<file path="src/rtl/pc_seq.sv">
// ---------------------------------------------------------------------------
// pc_seq -- program-counter command sequencer.
//
// Issues one PC command per cycle (inc / add / sub with offset) and
// arbitrates between two branch requesters: requester 0 is the branch unit
// and requester 1 is the exception unit. A granted branch produces one
// BRANCH cycle followed by BR_PENALTY bubble cycles, then fetch resumes.
//
// Optional feature macro: PC_SEQ_RR_EN
//   defined   -> round-robin arbitration with a one-bit preference pointer
//   undefined -> fixed priority, requester 1 always wins, no pointer state
//
// Parameter
//   BR_PENALTY  bubble cycles after each branch (0..7)
// Ports
//   clk        in   clock, all state changes on the rising edge
//   reset      in   asynchronous active-low reset
//   run        in   level, enables sequential fetch
//   halt       in   level, pauses PC activity while in FETCH/HALTED
//   req_valid  in   [1:0] per-requester branch request
//   req_sub    in   [1:0] per-requester direction (1 = subtract)
//   req_off0   in   [15:0] branch offset of requester 0
//   req_off1   in   [15:0] branch offset of requester 1
//   req_ready  out  [1:0] per-requester grant
//   inc        out  PC increment command
//   add        out  PC add-offset command
//   sub        out  PC subtract-offset command
//   offset     out  [15:0] offset for add/sub, zero otherwise
//   state      out  [2:0] IDLE=0 FETCH=1 BRANCH=2 BUBBLE=3 HALTED=4
// ---------------------------------------------------------------------------
module pc_seq #(
  parameter int unsigned BR_PENALTY = 1
) (
  input  logic        clk,
  input  logic        reset,
  input  logic        run,
  input  logic        halt,
  input  logic [1:0]  req_valid,
  input  logic [1:0]  req_sub,
  input  logic [15:0] req_off0,
  input  logic [15:0] req_off1,
  output logic [1:0]  req_ready,
  output logic        inc,
  output logic        add,
  output logic        sub,
  output logic [15:0] offset,
  output logic [2:0]  state
);

  typedef enum logic [2:0] {
    S_IDLE   = 3'd0,
    S_FETCH  = 3'd1,
    S_BRANCH = 3'd2,
    S_BUBBLE = 3'd3,
    S_HALTED = 3'd4
  } state_t;

  // The counter is loaded with BR_PENALTY-1 so that BUBBLE spans exactly
  // BR_PENALTY cycles, leaving on the cycle it reads zero.
  localparam logic [2:0] BUB_LOAD = (BR_PENALTY > 0) ? 3'(BR_PENALTY - 1) : 3'd0;

  state_t      state_reg, state_next;
  logic [2:0]  bub_cnt_reg, bub_cnt_next;
  logic [15:0] off_reg;
  logic        dir_reg;
  logic [1:0]  grant;
  logic        xfer;
  logic        gidx;

`ifdef PC_SEQ_RR_EN
  logic        ptr_reg;
`endif

  // Arbiter: grants only in FETCH with run=1 and halt=0, never to an
  // idle requester, so any grant bit implies a transfer this cycle.
  always_comb begin
    grant = 2'b00;
    if (state_reg == S_FETCH && run && !halt) begin
`ifdef PC_SEQ_RR_EN
      if (req_valid[ptr_reg])
        grant[ptr_reg] = 1'b1;
      else if (req_valid[~ptr_reg])
        grant[~ptr_reg] = 1'b1;
`else
      if (req_valid[1])
        grant = 2'b10;
      else if (req_valid[0])
        grant = 2'b01;
`endif
    end
  end

  assign xfer = |(req_valid & grant);
  assign gidx = grant[1];

  // State register
  always_ff @(posedge clk or negedge reset) begin
    if (!reset) begin
      state_reg   <= S_IDLE;
      bub_cnt_reg <= 3'd0;
    end else begin
      state_reg   <= state_next;
      bub_cnt_reg <= bub_cnt_next;
    end
  end

  // Captured branch request plus the round-robin pointer
  always_ff @(posedge clk or negedge reset) begin
    if (!reset) begin
      off_reg <= 16'h0000;
      dir_reg <= 1'b0;
`ifdef PC_SEQ_RR_EN
      ptr_reg <= 1'b0;
`endif
    end else if (xfer) begin
      off_reg <= gidx ? req_off1 : req_off0;
      dir_reg <= req_sub[gidx];
`ifdef PC_SEQ_RR_EN
      ptr_reg <= ~gidx;
`endif
    end
  end

  // Next-state logic. run/halt are deliberately not looked at in BRANCH
  // and BUBBLE; they take effect once FETCH is re-entered.
  always_comb begin
    state_next   = state_reg;
    bub_cnt_next = bub_cnt_reg;
    unique case (state_reg)
      S_IDLE: begin
        if (run) state_next = S_FETCH;
      end
      S_FETCH: begin
        if (!run)      state_next = S_IDLE;
        else if (halt) state_next = S_HALTED;
        else if (xfer) state_next = S_BRANCH;
      end
      S_BRANCH: begin
        if (BR_PENALTY > 0) begin
          state_next   = S_BUBBLE;
          bub_cnt_next = BUB_LOAD;
        end else begin
          state_next = S_FETCH;
        end
      end
      S_BUBBLE: begin
        if (bub_cnt_reg == 3'd0) state_next = S_FETCH;
        else                     bub_cnt_next = bub_cnt_reg - 3'd1;
      end
      S_HALTED: begin
        if (!run)      state_next = S_IDLE;
        else if (!halt) state_next = S_FETCH;
      end
      default: begin
        state_next   = S_IDLE;
        bub_cnt_next = 3'd0;
      end
    endcase
  end

  // Output logic: commands depend on state only, so reset clears them
  // immediately through the asynchronously cleared state register.
  always_comb begin
    inc       = 1'b0;
    add       = 1'b0;
    sub       = 1'b0;
    offset    = 16'h0000;
    req_ready = grant;
    state     = state_reg;
    case (state_reg)
      S_FETCH:  inc = 1'b1;
      S_BRANCH: begin
        add    = ~dir_reg;
        sub    = dir_reg;
        offset = off_reg;
      end
      default: ;
    endcase
  end

endmodule

</file>
<file path="config.mk">
export PLATFORM = ihp-sg13g2
export DESIGN_NAME = pc_seq
export DESIGN_NICKNAME = d
export VERILOG_FILES = /design/src/rtl/pc_seq.sv
export SDC_FILE = /design/constraint.sdc
export NUM_CORES = 1
export LEC_CHECK = 0
export BUFFER_PORTS_ARGS = -buffer_cell sg13g2_buf_2
export CORE_UTILIZATION = 53
export CTS_CLUSTER_SIZE = 6
export DETAILED_ROUTE_END_ITERATION = 6
export PLACE_DENSITY = 0.87
export SYNTH_ARGS = -nofsm -noshare
export SYNTH_HDL_FRONTEND = slang
export SYNTH_SLANG_ARGS = --single-unit
</file>
<file path="constraint.sdc">
create_clock -name clk -period 1.43 [get_ports clk]
set_input_delay 0.143 -clock clk [delete_from_list [all_inputs] [get_ports clk]]
set_output_delay 0.143 -clock clk [all_outputs]
set_load 0.01 [all_outputs]
</file>
<file path="ihp-sg13g2_excerpts/config.mk">
# Excerpt of ihp-sg13g2/config.mk
# The design's config.mk overrides what is set with ?=.
export DONT_USE_CELLS += \
sg13g2_lgcp_1 \
sg13g2_sighold \
sg13g2_slgcp_1 \
sg13g2_dfrbp_2
export IO_PLACER_V ?= Metal2
export IO_PLACER_H ?= Metal3
export MIN_ROUTING_LAYER    ?= Metal2
export MAX_ROUTING_LAYER    ?= Metal5
</file>
<file path="ihp-sg13g2_excerpts/tech.lef">
# Excerpt of ihp-sg13g2/lef/sg13g2_tech.lef
LAYER Metal1
  TYPE ROUTING ;
  DIRECTION HORIZONTAL ;
  PITCH 0.42 ;
  WIDTH 0.16 ;
END Metal1
LAYER Metal2
  TYPE ROUTING ;
  DIRECTION VERTICAL ;
  PITCH 0.48 ;
  WIDTH 0.20 ;
END Metal2
LAYER Metal3
  TYPE ROUTING ;
  DIRECTION HORIZONTAL ;
  PITCH 0.42 ;
  WIDTH 0.20 ;
END Metal3
LAYER Metal4
  TYPE ROUTING ;
  DIRECTION VERTICAL ;
  PITCH 0.48 ;
  WIDTH 0.20 ;
END Metal4
LAYER Metal5
  TYPE ROUTING ;
  DIRECTION HORIZONTAL ;
  PITCH 0.42 ;
  WIDTH 0.20 ;
END Metal5
# Excerpt of ihp-sg13g2/lef/sg13g2_stdcell.lef
SITE CoreSite
  CLASS CORE ;
  SIZE 0.48 BY 3.78 ;
END CoreSite
</file>
<file path="ihp-sg13g2_excerpts/setRC.tcl">
# Excerpt of ihp-sg13g2/setRC.tcl
# Resistance in kohm and capacitance in pF, per um of wire. Final timing uses extracted values instead.
set_layer_rc -layer Metal2 -resistance 2.53519E-03 -capacitance 1.69121E-04
set_layer_rc -layer Metal3 -resistance 1.54329E-03 -capacitance 1.82832E-04
set_layer_rc -layer Metal4 -resistance 6.31424E-04 -capacitance 1.66454E-04
set_layer_rc -layer Metal5 -resistance 6.84051E-04 -capacitance 8.57431E-05
set_wire_rc -signal -resistance 2.07259E-03 -capacitance 1.73072E-04
set_wire_rc -clock -resistance 2.48603E-03 -capacitance 1.44812E-04
</file>
<file path="ihp-sg13g2_excerpts/cells.lib">
/* Parts of the Liberty data used for synthesis and timing (excerpt, values as in the source). It
   holds, for a selection of cell families, the type with the most instances after synthesis of the
   first run. It also covers part of the worst setup path after synthesis of the first run. Delay
   tables are given for some arcs of that path, cut to the rows and columns near its slews and
   loads. Other cells, attributes and tables are omitted. */
/* ihp-sg13g2/lib/sg13g2_stdcell_typ_1p20V_25C.lib */
library (sg13g2_stdcell_typ_1p20V_25C) {
  delay_model : table_lookup;
  capacitive_load_unit (1,pf);
  leakage_power_unit : "1pW";
  time_unit : "1ns";
  voltage_unit : "1V";
  input_threshold_pct_fall : 50;
  input_threshold_pct_rise : 50;
  nom_temperature : 25;
  nom_voltage : 1.2;
  output_threshold_pct_fall : 50;
  output_threshold_pct_rise : 50;
  slew_lower_threshold_pct_fall : 20;
  slew_lower_threshold_pct_rise : 20;
  slew_upper_threshold_pct_fall : 80;
  slew_upper_threshold_pct_rise : 80;
  operating_conditions (sg13g2_stdcell_typ_1p20V_25C) {
    process : 1;
    temperature : 25;
    voltage : 1.2;
  }
  lu_table_template (TIMING_DELAY_7x7ds1) {
    variable_1 : input_net_transition;
    variable_2 : total_output_net_capacitance;
  }
  cell (sg13g2_and2_1) {
    area : 9.072;
    cell_leakage_power : 137.61;
    pin (X) {
      direction : "output";
      function : "(A*B)";
      timing () {
        related_pin : "B";
        timing_sense : positive_unate;
        timing_type : combinational;
        cell_rise (TIMING_DELAY_7x7ds1) {
          index_1 ("0.0186, 0.0966");
          index_2 ("0.001, 0.0234");
          values ( \
            "0.0708644, 0.139707", \
            "0.101782, 0.171414" \
          );
        }
      }
    }
    pin (A) {
      direction : "input";
      capacitance : 0.00254256;
    }
    pin (B) {
      direction : "input";
      capacitance : 0.00253612;
    }
  }
  cell (sg13g2_buf_2) {
    area : 9.072;
    pin (X) {
      direction : "output";
      function : "A";
      timing () {
        related_pin : "A";
        timing_sense : positive_unate;
        timing_type : combinational;
        cell_rise (TIMING_DELAY_7x7ds1) {
          index_1 ("0.0186, 0.0966, 0.174, 0.3294");
          index_2 ("0.001, 0.0468");
          values ( \
            "0.0560683, 0.126202", \
            "0.0935084, 0.164723", \
            "0.117733, 0.190429", \
            "0.152792, 0.229717" \
          );
        }
      }
    }
    pin (A) {
      direction : "input";
      capacitance : 0.00261926;
    }
  }
  cell (sg13g2_dfrbpq_1) {
    area : 48.9888;
    cell_leakage_power : 510.516;
    pin (Q) {
      direction : "output";
      function : "IQ";
      timing () {
        related_pin : "CLK";
        timing_sense : non_unate;
        timing_type : rising_edge;
        cell_rise (TIMING_DELAY_7x7ds1) {
          index_1 ("0.0186, 0.0966");
          index_2 ("0.0234, 0.039");
          values ( \
            "0.221556, 0.264872", \
            "0.259702, 0.303134" \
          );
        }
      }
    }
    pin (CLK) {
      direction : "input";
      capacitance : 0.00276968;
    }
    pin (D) {
      direction : "input";
      capacitance : 0.00141962;
    }
    pin (RESET_B) {
      direction : "input";
      capacitance : 0.00508666;
    }
    ff (IQ,IQN) {
      clear : "RESET_B'";
      clocked_on : "CLK";
      next_state : "D";
    }
  }
  cell (sg13g2_nor2b_1) {
    area : 9.072;
    pin (Y) {
      direction : "output";
      function : "!(A+!B_N)";
      timing () {
        related_pin : "B_N";
        timing_sense : positive_unate;
        timing_type : combinational;
        cell_rise (TIMING_DELAY_7x7ds1) {
          index_1 ("0.0186, 0.0966, 0.174, 0.3294");
          index_2 ("0.001, 0.0234, 0.039");
          values ( \
            "0.0718906, 0.203199, 0.292994", \
            "0.105429, 0.236985, 0.327056", \
            "0.126989, 0.258726, 0.348764", \
            "0.15766, 0.290193, 0.380441" \
          );
        }
      }
    }
    pin (A) {
      direction : "input";
      capacitance : 0.00292348;
    }
    pin (B_N) {
      direction : "input";
      capacitance : 0.00226593;
    }
  }
  cell (sg13g2_nor2b_2) {
    area : 12.7008;
    pin (Y) {
      direction : "output";
      function : "!(A+!B_N)";
      timing () {
        related_pin : "B_N";
        timing_sense : positive_unate;
        timing_type : combinational;
        cell_rise (TIMING_DELAY_7x7ds1) {
          index_1 ("0.0966, 0.174");
          index_2 ("0.001, 0.0468");
          values ( \
            "0.116584, 0.252127", \
            "0.14183, 0.278166" \
          );
        }
      }
    }
    pin (A) {
      direction : "input";
      capacitance : 0.00567165;
    }
    pin (B_N) {
      direction : "input";
      capacitance : 0.00268047;
    }
  }
  cell (sg13g2_o21ai_1) {
    area : 9.072;
    cell_leakage_power : 126.64;
    pin (Y) {
      direction : "output";
      function : "!((A1+A2)*B1)";
    }
    pin (A1) {
      direction : "input";
      capacitance : 0.00337155;
    }
    pin (A2) {
      direction : "input";
      capacitance : 0.0033406;
    }
    pin (B1) {
      direction : "input";
      capacitance : 0.00320963;
    }
  }
}
</file>
# Cells and area after synthesis of the first run, for the excerpt's cell types
[synth_cells_by_type]
columns = ["cell_type", "count", "area_um2"]
rows = [
  ["dfrbpq_1", 23, 1126.7],
  ["o21ai_1", 21, 190.5],
  ["and2_1", 18, 163.3],
  ["nor2b_1", 16, 145.2],
  ["nor2b_2", 3, 38.1],
  ["buf_2", 2, 18.1],
  ["other types (16)", 85, 783.4],
  ["all cells", 168, 2465.4],
]

# Slew, load and delay along the worst setup path after synthesis of the first run
# Ideal clock, no wire load.
[synth_launch]
path_kind = "reg2out"
launch_clock_arrival_ns = 0.0000
[synth_arcs]
columns = ["cell_type", "arc", "edges", "in_slew_ns", "fanout", "load_cap_pF", "arc_delay_ns", "t_out_ns"]
rows = [
  ["dfrbpq_1", "CLK->Q", "rise->rise", 0.0000, 9, 0.0353, 0.2454, 0.2454],
  ["nor2b_1", "B_N->Y", "rise->rise", 0.1506, 3, 0.0088, 0.1663, 0.4116],
  ["nor2b_2", "B_N->Y", "rise->rise", 0.1044, 9, 0.0231, 0.1845, 0.5962],
  ["buf_2", "A->X", "rise->rise", 0.1230, 10, 0.0259, 0.1408, 0.7369],
  ["and2_1", "B->X", "rise->rise", 0.0661, 1, 0.0100, 0.1176, 0.8545],
]
[synth_capture]
t_arrival_ns = 0.8545
t_required_ns = 1.2870
path_slack_ns = 0.4325

==> results of run 1 <==
[kinds of logic (layout without fill, tap and decap cells)]
kind of cell           Yosys count  in the layout  synth area share
AND/OR/NAND/NOR                 80             80             0.286
AO/OA/AOI/OAI                   43             43             0.182
flip-flops                      23             23             0.457
buffers and inverters           21             98            0.0692
XOR/XNOR                         1              1           0.00589
[routing by layer]
layer,GRT usage,vias up,share of wire
Metal1,-,746,-
Metal2,0.243,697,0.55
Metal3,0.117,58,0.39
Metal5,0,-,0
Metal4,0.00597,0,0.064
[power groups by stage]
| stage | sequential (mW) | clock [mW] | combinational, mW |
|---|---|---|---|
| floorplan | 1.28 | 0 | 0.359 |
| global placement | 1.30 | 0 | 0.532 |
| detailed placement | 1.31 | 0 | 0.575 |
| CTS | 1.29 | 0.210 | 0.577 |
| global route | 1.31 | 0.236 | 0.655 |
| finish | 1.30 | 0.209 | 0.589 |
[per-stage QoR]
| step | setup slack [ns] | area [µm²] |
|---|---|---|
| 3_5_place_dp | 0.242 | 3040 |
| 6_report | 0.112 | 3120 |
| 4_1_cts | 0.0499 | 3100 |
| 5_1_grt | 0.0164 | 3120 |
| 2_1_floorplan | 0.433 | 2470 |
| 3_3_place_gp | 0.348 | 3040 |
[area by class of cell]
type,count,share of cell area
Clock inverter,1,0.00175
Clock buffer,5,0.0145
Sequential cell,23,0.361
Timing Repair Buffer,82,0.229
Multi-Input combinational cell,124,0.376
Inverter,10,0.0175
[what timing repair did]
action / 4_1_cts / 5_1_grt
setup buffers: 0 / 2
resized for setup: 0 / 4
setup endpoints to repair: 0 / 17
[synth_stat cells]
cell and n:
nor2b_1 16, buf_1 7, nand3b_1 1, buf_8 2
and3_1 1, xnor2_1 1, nor3_1 1, or2_1 5
dfrbpq_1 23, nand3_1 3, and2_1 18, nor2b_2 3
a22oi_1 11, nand2_1 16, inv_1 10, nor2_1 10
o21ai_1 21, a21oi_1 4, a221oi_1 7, nand2b_1 1
buf_2 2, nand4_1 5
[critical path, stage by stage (launching register included)]
cell,delay (ns)
dfrbpq_1,0.26
nor2b_2,0.19
and3_1,0.23
and2_2,0.19
buf_2,0.11
[final timing paths]
path	startpoint	endpoint	slack (ns)	cells past startpoint
worst max-delay path	state[0]	req_ready[1]	0.11	4
worst min-delay path	req_off1[8]	off_reg[8]	0.11	3
worst max register to register	state[1]	off_reg[12]	0.20	6
worst min register to register	off_reg[9]	off_reg[9]	0.30	2
max in group asynchronous	reset	off_reg[11]	0.96	2
min in group asynchronous	reset	off_reg[15]	0.17	1
==> results.tsv, run 1 <==
metric	value	unit
post-synth net total	208	
share of power burned in registers	0.619	
DRT Pass-1 Iters	4	
part of the Yosys area used for sequential elements	0.457	
H-tree lvl count	2	
count of port buffers added during placement	63	
Final Cycle Share	0.922	
hold_ws	0.112	ns
die width	103	µm
Pleak	94.8	nW
Metal2 Wirelength	3540	µm
Metal3 Wirelength	2530	µm
commonest non-fill, non-tap cell in the layout	buf_2	
vias in the first global route	1537	
area leader, netlist	dfrbpq_1	
first-pass GRT wire length	10000	µm
fin util	0.717	
final hold vios	0	
status	completed	
Total GRT Usage	0.0872	
Max-slew headroom	0.910	
core box area	0.00435	mm²
Worst-Margin Slew	0.225	ns
max-fanout violation count	0	
Post-CTS Hold Buffers	0	
Routed Antenna Nets	0	
Vias per Instance	6.13	
GPL Wtd Cong	0.519	
die height	103	µm
logic gate share of total power	0.281	
Net Sw Frac	0.271	
largest net degree at the start of global routing	9	
clk_skew	0.00834	ns
Boundary Pins	64	
Worst-Skew Late Latency	0.20	ns
cell area after synthesis	0.00247	mm²
total power per unit cell area	671	mW/mm²
post-layout min period	1.32	ns
CTS tree	built	
crit path max fanout	7	
critical path endpoint category	output pin	
area of the die	0.0107	mm²
fraction of layout cells with a size suffix above 1	0.306	
area grow syn2layout	26.5	%
Post-Route WL	6480	µm
setup TNS	0	ns
Antenna diodes	0	
crit path DAT	1.18	ns
Clk pwr share	0.100	
num rows	17	
area occupied by multi-input gates	0.00117	mm²
grt total ovfl	0	
Synthesis Warnings	1	
Pint	1.53	mW
final setup vio count	0	
Worst-path clk slew	0.07	ns
Nets	286	
fin. max-slew vios	0	
worst vdd ir	0.00597	V
Max Cap Viol	0	
Syn Inst Count	168	
routed via count	1501	
data required time at the worst endpoint	1.29	ns
switching pwr	567	µW
Sink Count	23	
Post-route DRC	0	
Yosys reg bits	23	
tapcell count	0	
Root Buffer Master	buf_2	
CP startpoint kind	register	
Filler Cell Count	216	
most frequent cells in the layout	buf_2, dfrbpq_1, o21ai_1, and2_1, buf_1	
area share of the largest cell type after synthesis	0.457	
Register Area	0.00113	mm²
Longest Clk Path Bufs	2	
Initial Util	0.567	
hpwl dp	5400	µm
Initial DRC Count	113	
syn_area_per_cell	14.7	µm²
fmax	759	MHz
RSZ-0062 raised after global routing	no	
Final Power	2.09	mW
Largest register FFs	16	
worst hold path type	input pin to register	
post-synth cell types	22	
WL/cell	26.4	µm
TritonCTS buffer count	5	
Synth area leaders	dfrbpq_1, o21ai_1, and2_1	
Finished Layout Cells	245	
Setup CP Type	register to output pin	
DP Cell Count	237	
Metal4 Routed Length	412	µm
initial antenna violation count	0	
Note: power is estimated with default switching activity, not from simulation.
==> inputs of run 2 (changes only) <==
--- a/config.mk
+++ b/config.mk
@@ -10,6 +10,7 @@
 export CTS_CLUSTER_SIZE = 6
 export DETAILED_ROUTE_END_ITERATION = 6
 export PLACE_DENSITY = 0.87
+export RECOVER_POWER = 25
 export SYNTH_ARGS = -nofsm -noshare
 export SYNTH_HDL_FRONTEND = slang
 export SYNTH_SLANG_ARGS = --single-unit
==> results.tsv, run 2 (same netlist as run 1, synthesis figures left out) <==
metric	value	unit	change
Register Area	0.00113	mm²	unchanged
Post-Route WL	6470	µm	was 6480 µm
hold path start	req_off1[8]		unchanged
worst r2r src	state[1]		unchanged
crit-path cells	nor2b_2, and3_1, and2_2, buf_2		unchanged
Sink Count	23		unchanged
Final Cycle Share	0.922		about the same
num rows	17		unchanged
Max Cap Viol	0		unchanged
commonest non-fill, non-tap cell in the layout	buf_2		unchanged
setup TNS	0	ns	unchanged
Longest Clk Path Bufs	2		unchanged
R2R depth	6		unchanged
DP Cell Count	237		unchanged
Worst-Margin Slew	0.221	ns	was 0.225 ns
Net Sw Frac	0.271		about the same
Vias per Instance	6.18		was 6.13
post-layout min period	1.32	ns	about the same
Pleak	95.1	nW	was 94.8 nW
final setup margin	0.112	ns	about the same
Post-route DRC	0		unchanged
fmax	759	MHz	about the same
hpwl dp	5400	µm	unchanged
initial antenna violation count	0		unchanged
routed via count	1513		was 1,501
vias in the first global route	1537		unchanged
Reg2Reg Setup Slack	0.19	ns	was 0.20 ns
CP startpoint kind	register		unchanged
Max-slew headroom	0.912		was 0.910
Largest register FFs	16		unchanged
fin. max-slew vios	0		unchanged
TritonCTS buffer count	5		unchanged
tapcell count	0		unchanged
CTS tree	built		unchanged
GPL Wtd Cong	0.519		unchanged
RSZ-0062 raised after global routing	no		unchanged
logic gate share of total power	0.281		about the same
fin util	0.717		about the same
final setup vio count	0		unchanged
core box area	0.00435	mm²	unchanged
Nets	286		unchanged
worst flop-to-flop path endpoint	off_reg[12]		unchanged
Clk pwr share	0.100		about the same
WL/cell	26.4	µm	about the same
crit path max fanout	7		unchanged
dpl ws	0.242	ns	unchanged
Min-Delay Endpoint	off_reg[8]		unchanged
total power per unit cell area	671	mW/mm²	about the same
grt total ovfl	0		unchanged
Finished Layout Cells	245		unchanged
largest net degree at the start of global routing	9		unchanged
Initial Util	0.567		unchanged
Antenna diodes	0		unchanged
worst hold path type	input pin to register		unchanged
worst vdd ir	0.00597	V	about the same
critical path endpoint category	output pin		unchanged
Root Buffer Master	buf_2		unchanged
clk_skew	0.00841	ns	was 0.00834 ns
Worst-Skew Late Latency	0.20	ns	about the same
switching pwr	566	µW	was 567 µW
hold path depth	3		unchanged
share of power burned in registers	0.619		about the same
Worst-path clk slew	0.07	ns	about the same
H-tree lvl count	2		unchanged
Filler Cell Count	215		was 216
crit path DAT	1.18	ns	about the same
count of port buffers added during placement	63		unchanged
die height	103	µm	unchanged
Initial DRC Count	117		was 113
die width	103	µm	unchanged
final hold vios	0		unchanged
fraction of layout cells with a size suffix above 1	0.302		was 0.306
highest-delay cell along the critical path	dfrbpq_1		unchanged
area occupied by multi-input gates	0.00117	mm²	unchanged
Setup CP Type	register to output pin		unchanged
Boundary Pins	64		unchanged
DRT Pass-1 Iters	4		unchanged
Routed Antenna Nets	0		unchanged
data required time at the worst endpoint	1.29	ns	about the same
placed cell areas	0.00304	mm²	unchanged
max-fanout violation count	0		unchanged
area of the die	0.0107	mm²	unchanged
post-route cell area	0.00312	mm²	about the same
Total GRT Usage	0.0872		unchanged
Worst path max stage delay	0.25	ns	was 0.26 ns
most frequent cells in the layout	buf_2, dfrbpq_1, o21ai_1, buf_1, and2_1		was buf_2, dfrbpq_1, o21ai_1, and2_1, buf_1
first-pass GRT wire length	10000	µm	unchanged
area grow syn2layout	26.4	%	was 26.5%
status	completed		unchanged
Pint	1.53	mW	about the same
-- run 2: changes by cell type in the layout (fill, tap and decap cells not counted) --
cell,change
buf_2,-1
buf_1,+1
-- run 2: layout make-up --
cell class / instances / share of cell area
clock buffer: 5 / 0.0146
clock inverter: 1 / 0.00175
inverter: 10 / 0.0175
multi-input combinational: 124 / 0.377
sequential: 23 / 0.361
timing repair buffer: 82 / 0.228
-- run 2: worst max-delay path, delay by kind of cell, from the launching register on --
kind / cells / cell delay (ns)
DFF: 1 / 0.25
and+or+nand+nor: 3 / 0.61
buffers and inverters: 1 / 0.11
-- run 2: layer usage --
| layer | GRT usage | wire [µm] | up-vias |
|---|---|---|---|
| Metal5 | 0 | 0 | - |
| Metal3 | 0.117 | 2520 | 70 |
| Metal1 | - | - | 746 |
| Metal4 | 0.00597 | 477 | 0 |
| Metal2 | 0.243 | 3470 | 697 |
-- run 2: per-stage QoR --
stage | hold slack (ns) | power (mW)
3_5_place_dp | 0.281 | 1.89
2_1_floorplan | 0.240 | 1.64
4_1_cts | 0.105 | 2.08
5_1_grt | 0.101 | 2.20
3_3_place_gp | 0.273 | 1.83
6_report | 0.115 | 2.09
-- run 2: power groups by stage --
stage               clock network, mW  logic [mW]  registers [mW]
floorplan                           0       0.359            1.28
CTS                             0.210       0.577            1.29
detailed placement                  0       0.575            1.31
finish                          0.209       0.588            1.30
global placement                    0       0.532            1.30
global route                    0.236       0.655            1.31
-- run 2: repair_timing --
action / 4_1_cts / 5_1_grt
endpoints found under the setup margin: 0 / 17
setup buffers: 0 / 2
hold buffers: 0 / 0
resized for setup: 0 / 4
-- run 2: how the worst max path moves through the flow --
stage | startpoint | to | slack [ns]
6_report | state[0] | req_ready[1] | 0.11
5_1_grt | state[0] | req_ready[1] | 0.02
4_1_cts | state[1] | add | 0.05
3_5_place_dp | state[1] | off_reg[7] | 0.24
3_3_place_gp | state[1] | add | 0.35
2_1_floorplan | state[1] | offset[10] | 0.43
==> inputs of run 3 (changes only) <==
--- a/config.mk
+++ b/config.mk
@@ -9,7 +9,7 @@
 export CORE_UTILIZATION = 53
 export CTS_CLUSTER_SIZE = 6
 export DETAILED_ROUTE_END_ITERATION = 6
-export PLACE_DENSITY = 0.87
+export PLACE_DENSITY = 0.86
 export RECOVER_POWER = 25
 export SYNTH_ARGS = -nofsm -noshare
 export SYNTH_HDL_FRONTEND = slang
==> results.tsv, run 3 (same netlist as run 1, synthesis figures left out) <==
metric	value	unit	change
CP startpoint kind	register		unchanged
Worst-Skew Late Latency	0.20	ns	about the same
Post-Route WL	6080	µm	was 6470 µm
Worst-Margin Slew	0.262	ns	was 0.221 ns
DRT Pass-1 Iters	4		unchanged
largest net degree at the start of global routing	9		unchanged
fin. max-slew vios	0		unchanged
dpl ws	0.287	ns	was 0.242 ns
DP Cell Count	235		was 237
tapcell count	0		unchanged
Total GRT Usage	0.0803		was 0.0872
Setup CP Type	register to output pin		unchanged
area of the die	0.0107	mm²	unchanged
die width	103	µm	unchanged
Largest register FFs	16		unchanged
Sink Count	23		unchanged
setup TNS	0	ns	unchanged
Vias per Instance	5.93		was 6.18
routed via count	1441		was 1,513
WL/cell	25.0	µm	was 26.4 µm
final setup margin	0.0966	ns	was 0.112 ns
Max-slew headroom	0.895		was 0.912
final setup vio count	0		unchanged
Root Buffer Master	buf_2		unchanged
H-tree lvl count	2		unchanged
Antenna diodes	0		unchanged
Initial Util	0.567		unchanged
data required time at the worst endpoint	1.29	ns	about the same
Reg2Reg Setup Slack	0.25	ns	was 0.19 ns
crit path max fanout	7		unchanged
fraction of layout cells with a size suffix above 1	0.309		was 0.302
Max Cap Viol	0		unchanged
Boundary Pins	64		unchanged
Post-CTS Hold Buffers	0		unchanged
Longest Clk Path Bufs	2		unchanged
hpwl dp	4990	µm	was 5400 µm
crit path DAT	1.19	ns	was 1.18 ns
vias in the first global route	1358		was 1,537
status	completed		unchanged
max-fanout violation count	0		unchanged
critical path endpoint category	output pin		unchanged
final hold vios	0		unchanged
Finished Layout Cells	243		was 245
first-pass GRT wire length	9270	µm	was 10,000 µm
Post-route DRC	0		unchanged
Routed Antenna Nets	0		unchanged
GPL Wtd Cong	0.503		was 0.519
total power per unit cell area	665	mW/mm²	was 671 mW/mm²
core box area	0.00435	mm²	unchanged
num rows	17		unchanged
post-layout min period	1.33	ns	was 1.32 ns
most frequent cells in the layout	buf_2, dfrbpq_1, o21ai_1, and2_1, nand2_1		was buf_2, dfrbpq_1, o21ai_1, buf_1, and2_1
count of port buffers added during placement	63		unchanged
Initial DRC Count	110		was 117
CTS tree	built		unchanged
fin util	0.715		was 0.717
Worst-path clk slew	0.07	ns	about the same
Final Cycle Share	0.932		was 0.922
Final Power	2.07	mW	was 2.09 mW
clk_skew	0.00456	ns	was 0.00841 ns
fmax	750	MHz	was 759 MHz
Nets	284		was 286
grt total ovfl	0		unchanged
commonest non-fill, non-tap cell in the layout	buf_2		unchanged
TritonCTS buffer count	5		unchanged
area grow syn2layout	26.1	%	was 26.4%
worst vdd ir	0.00502	V	was 0.00597 V
die height	103	µm	unchanged
worst hold path type	input pin to register		unchanged
initial antenna violation count	0		unchanged
Pleak	99.4	nW	was 95.1 nW
[run 3: worst max-delay path, cell delays in order, from the launching register on]
cell and delay [ns]:
dfrbpq_1 0.27, nor2b_2 0.20, and3_1 0.24, and2_2 0.19
buf_2 0.11
[run 3: metrics by stage]
stage	instance area, µm²	hold slack (ns)
floorplan	2470	0.240
global placement	3030	0.271
detailed placement	3030	0.281
CTS	3080	0.111
global route	3110	0.109
finish	3110	0.122
[run 3: what timing repair did]
item / CTS / global route
setup endpoints to repair: 0 / 17
setup buffers: 0 / 2
resized for setup: 0 / 3
[run 3: path summary, 6_finish.rpt]
kind,end,startpoint,cells after the start
max in group asynchronous,off_reg[8],reset,2
min in group asynchronous,state[0],reset,1
hold / removal,off_reg[6],req_off1[6],3
setup / recovery,req_ready[1],state[0],4
setup reg to reg,off_reg[4],state[0],5
hold reg to reg,off_reg[3],off_reg[3],2
[run 3: cell type report]
cell class | instances | area (µm²)
fill | 207 | 1240
multi-input combinational | 124 | 1170
sequential | 23 | 1130
timing repair buffer | 80 | 704
inverter | 10 | 54.4
clock buffer | 5 | 45.4
clock inverter | 1 | 5.44
[run 3: power breakdown]
group | switching (mW) | internal [mW]
sequential | 0.105 | 1.19
combinational | 0.304 | 0.264
clock | 0.134 | 0.0723
total | 0.543 | 1.53
[run 3: per-layer routing]
| layer | vias up | global-route usage | wire [µm] | part of all wire |
|---|---|---|---|---|
| Metal1 | 742 | - | - | - |
| Metal2 | 645 | 0.224 | 3360 | 0.55 |
| Metal3 | 54 | 0.110 | 2440 | 0.40 |
| Metal4 | 0 | 0.00322 | 275 | 0.045 |
| Metal5 | - | 0 | 0 | 0 |
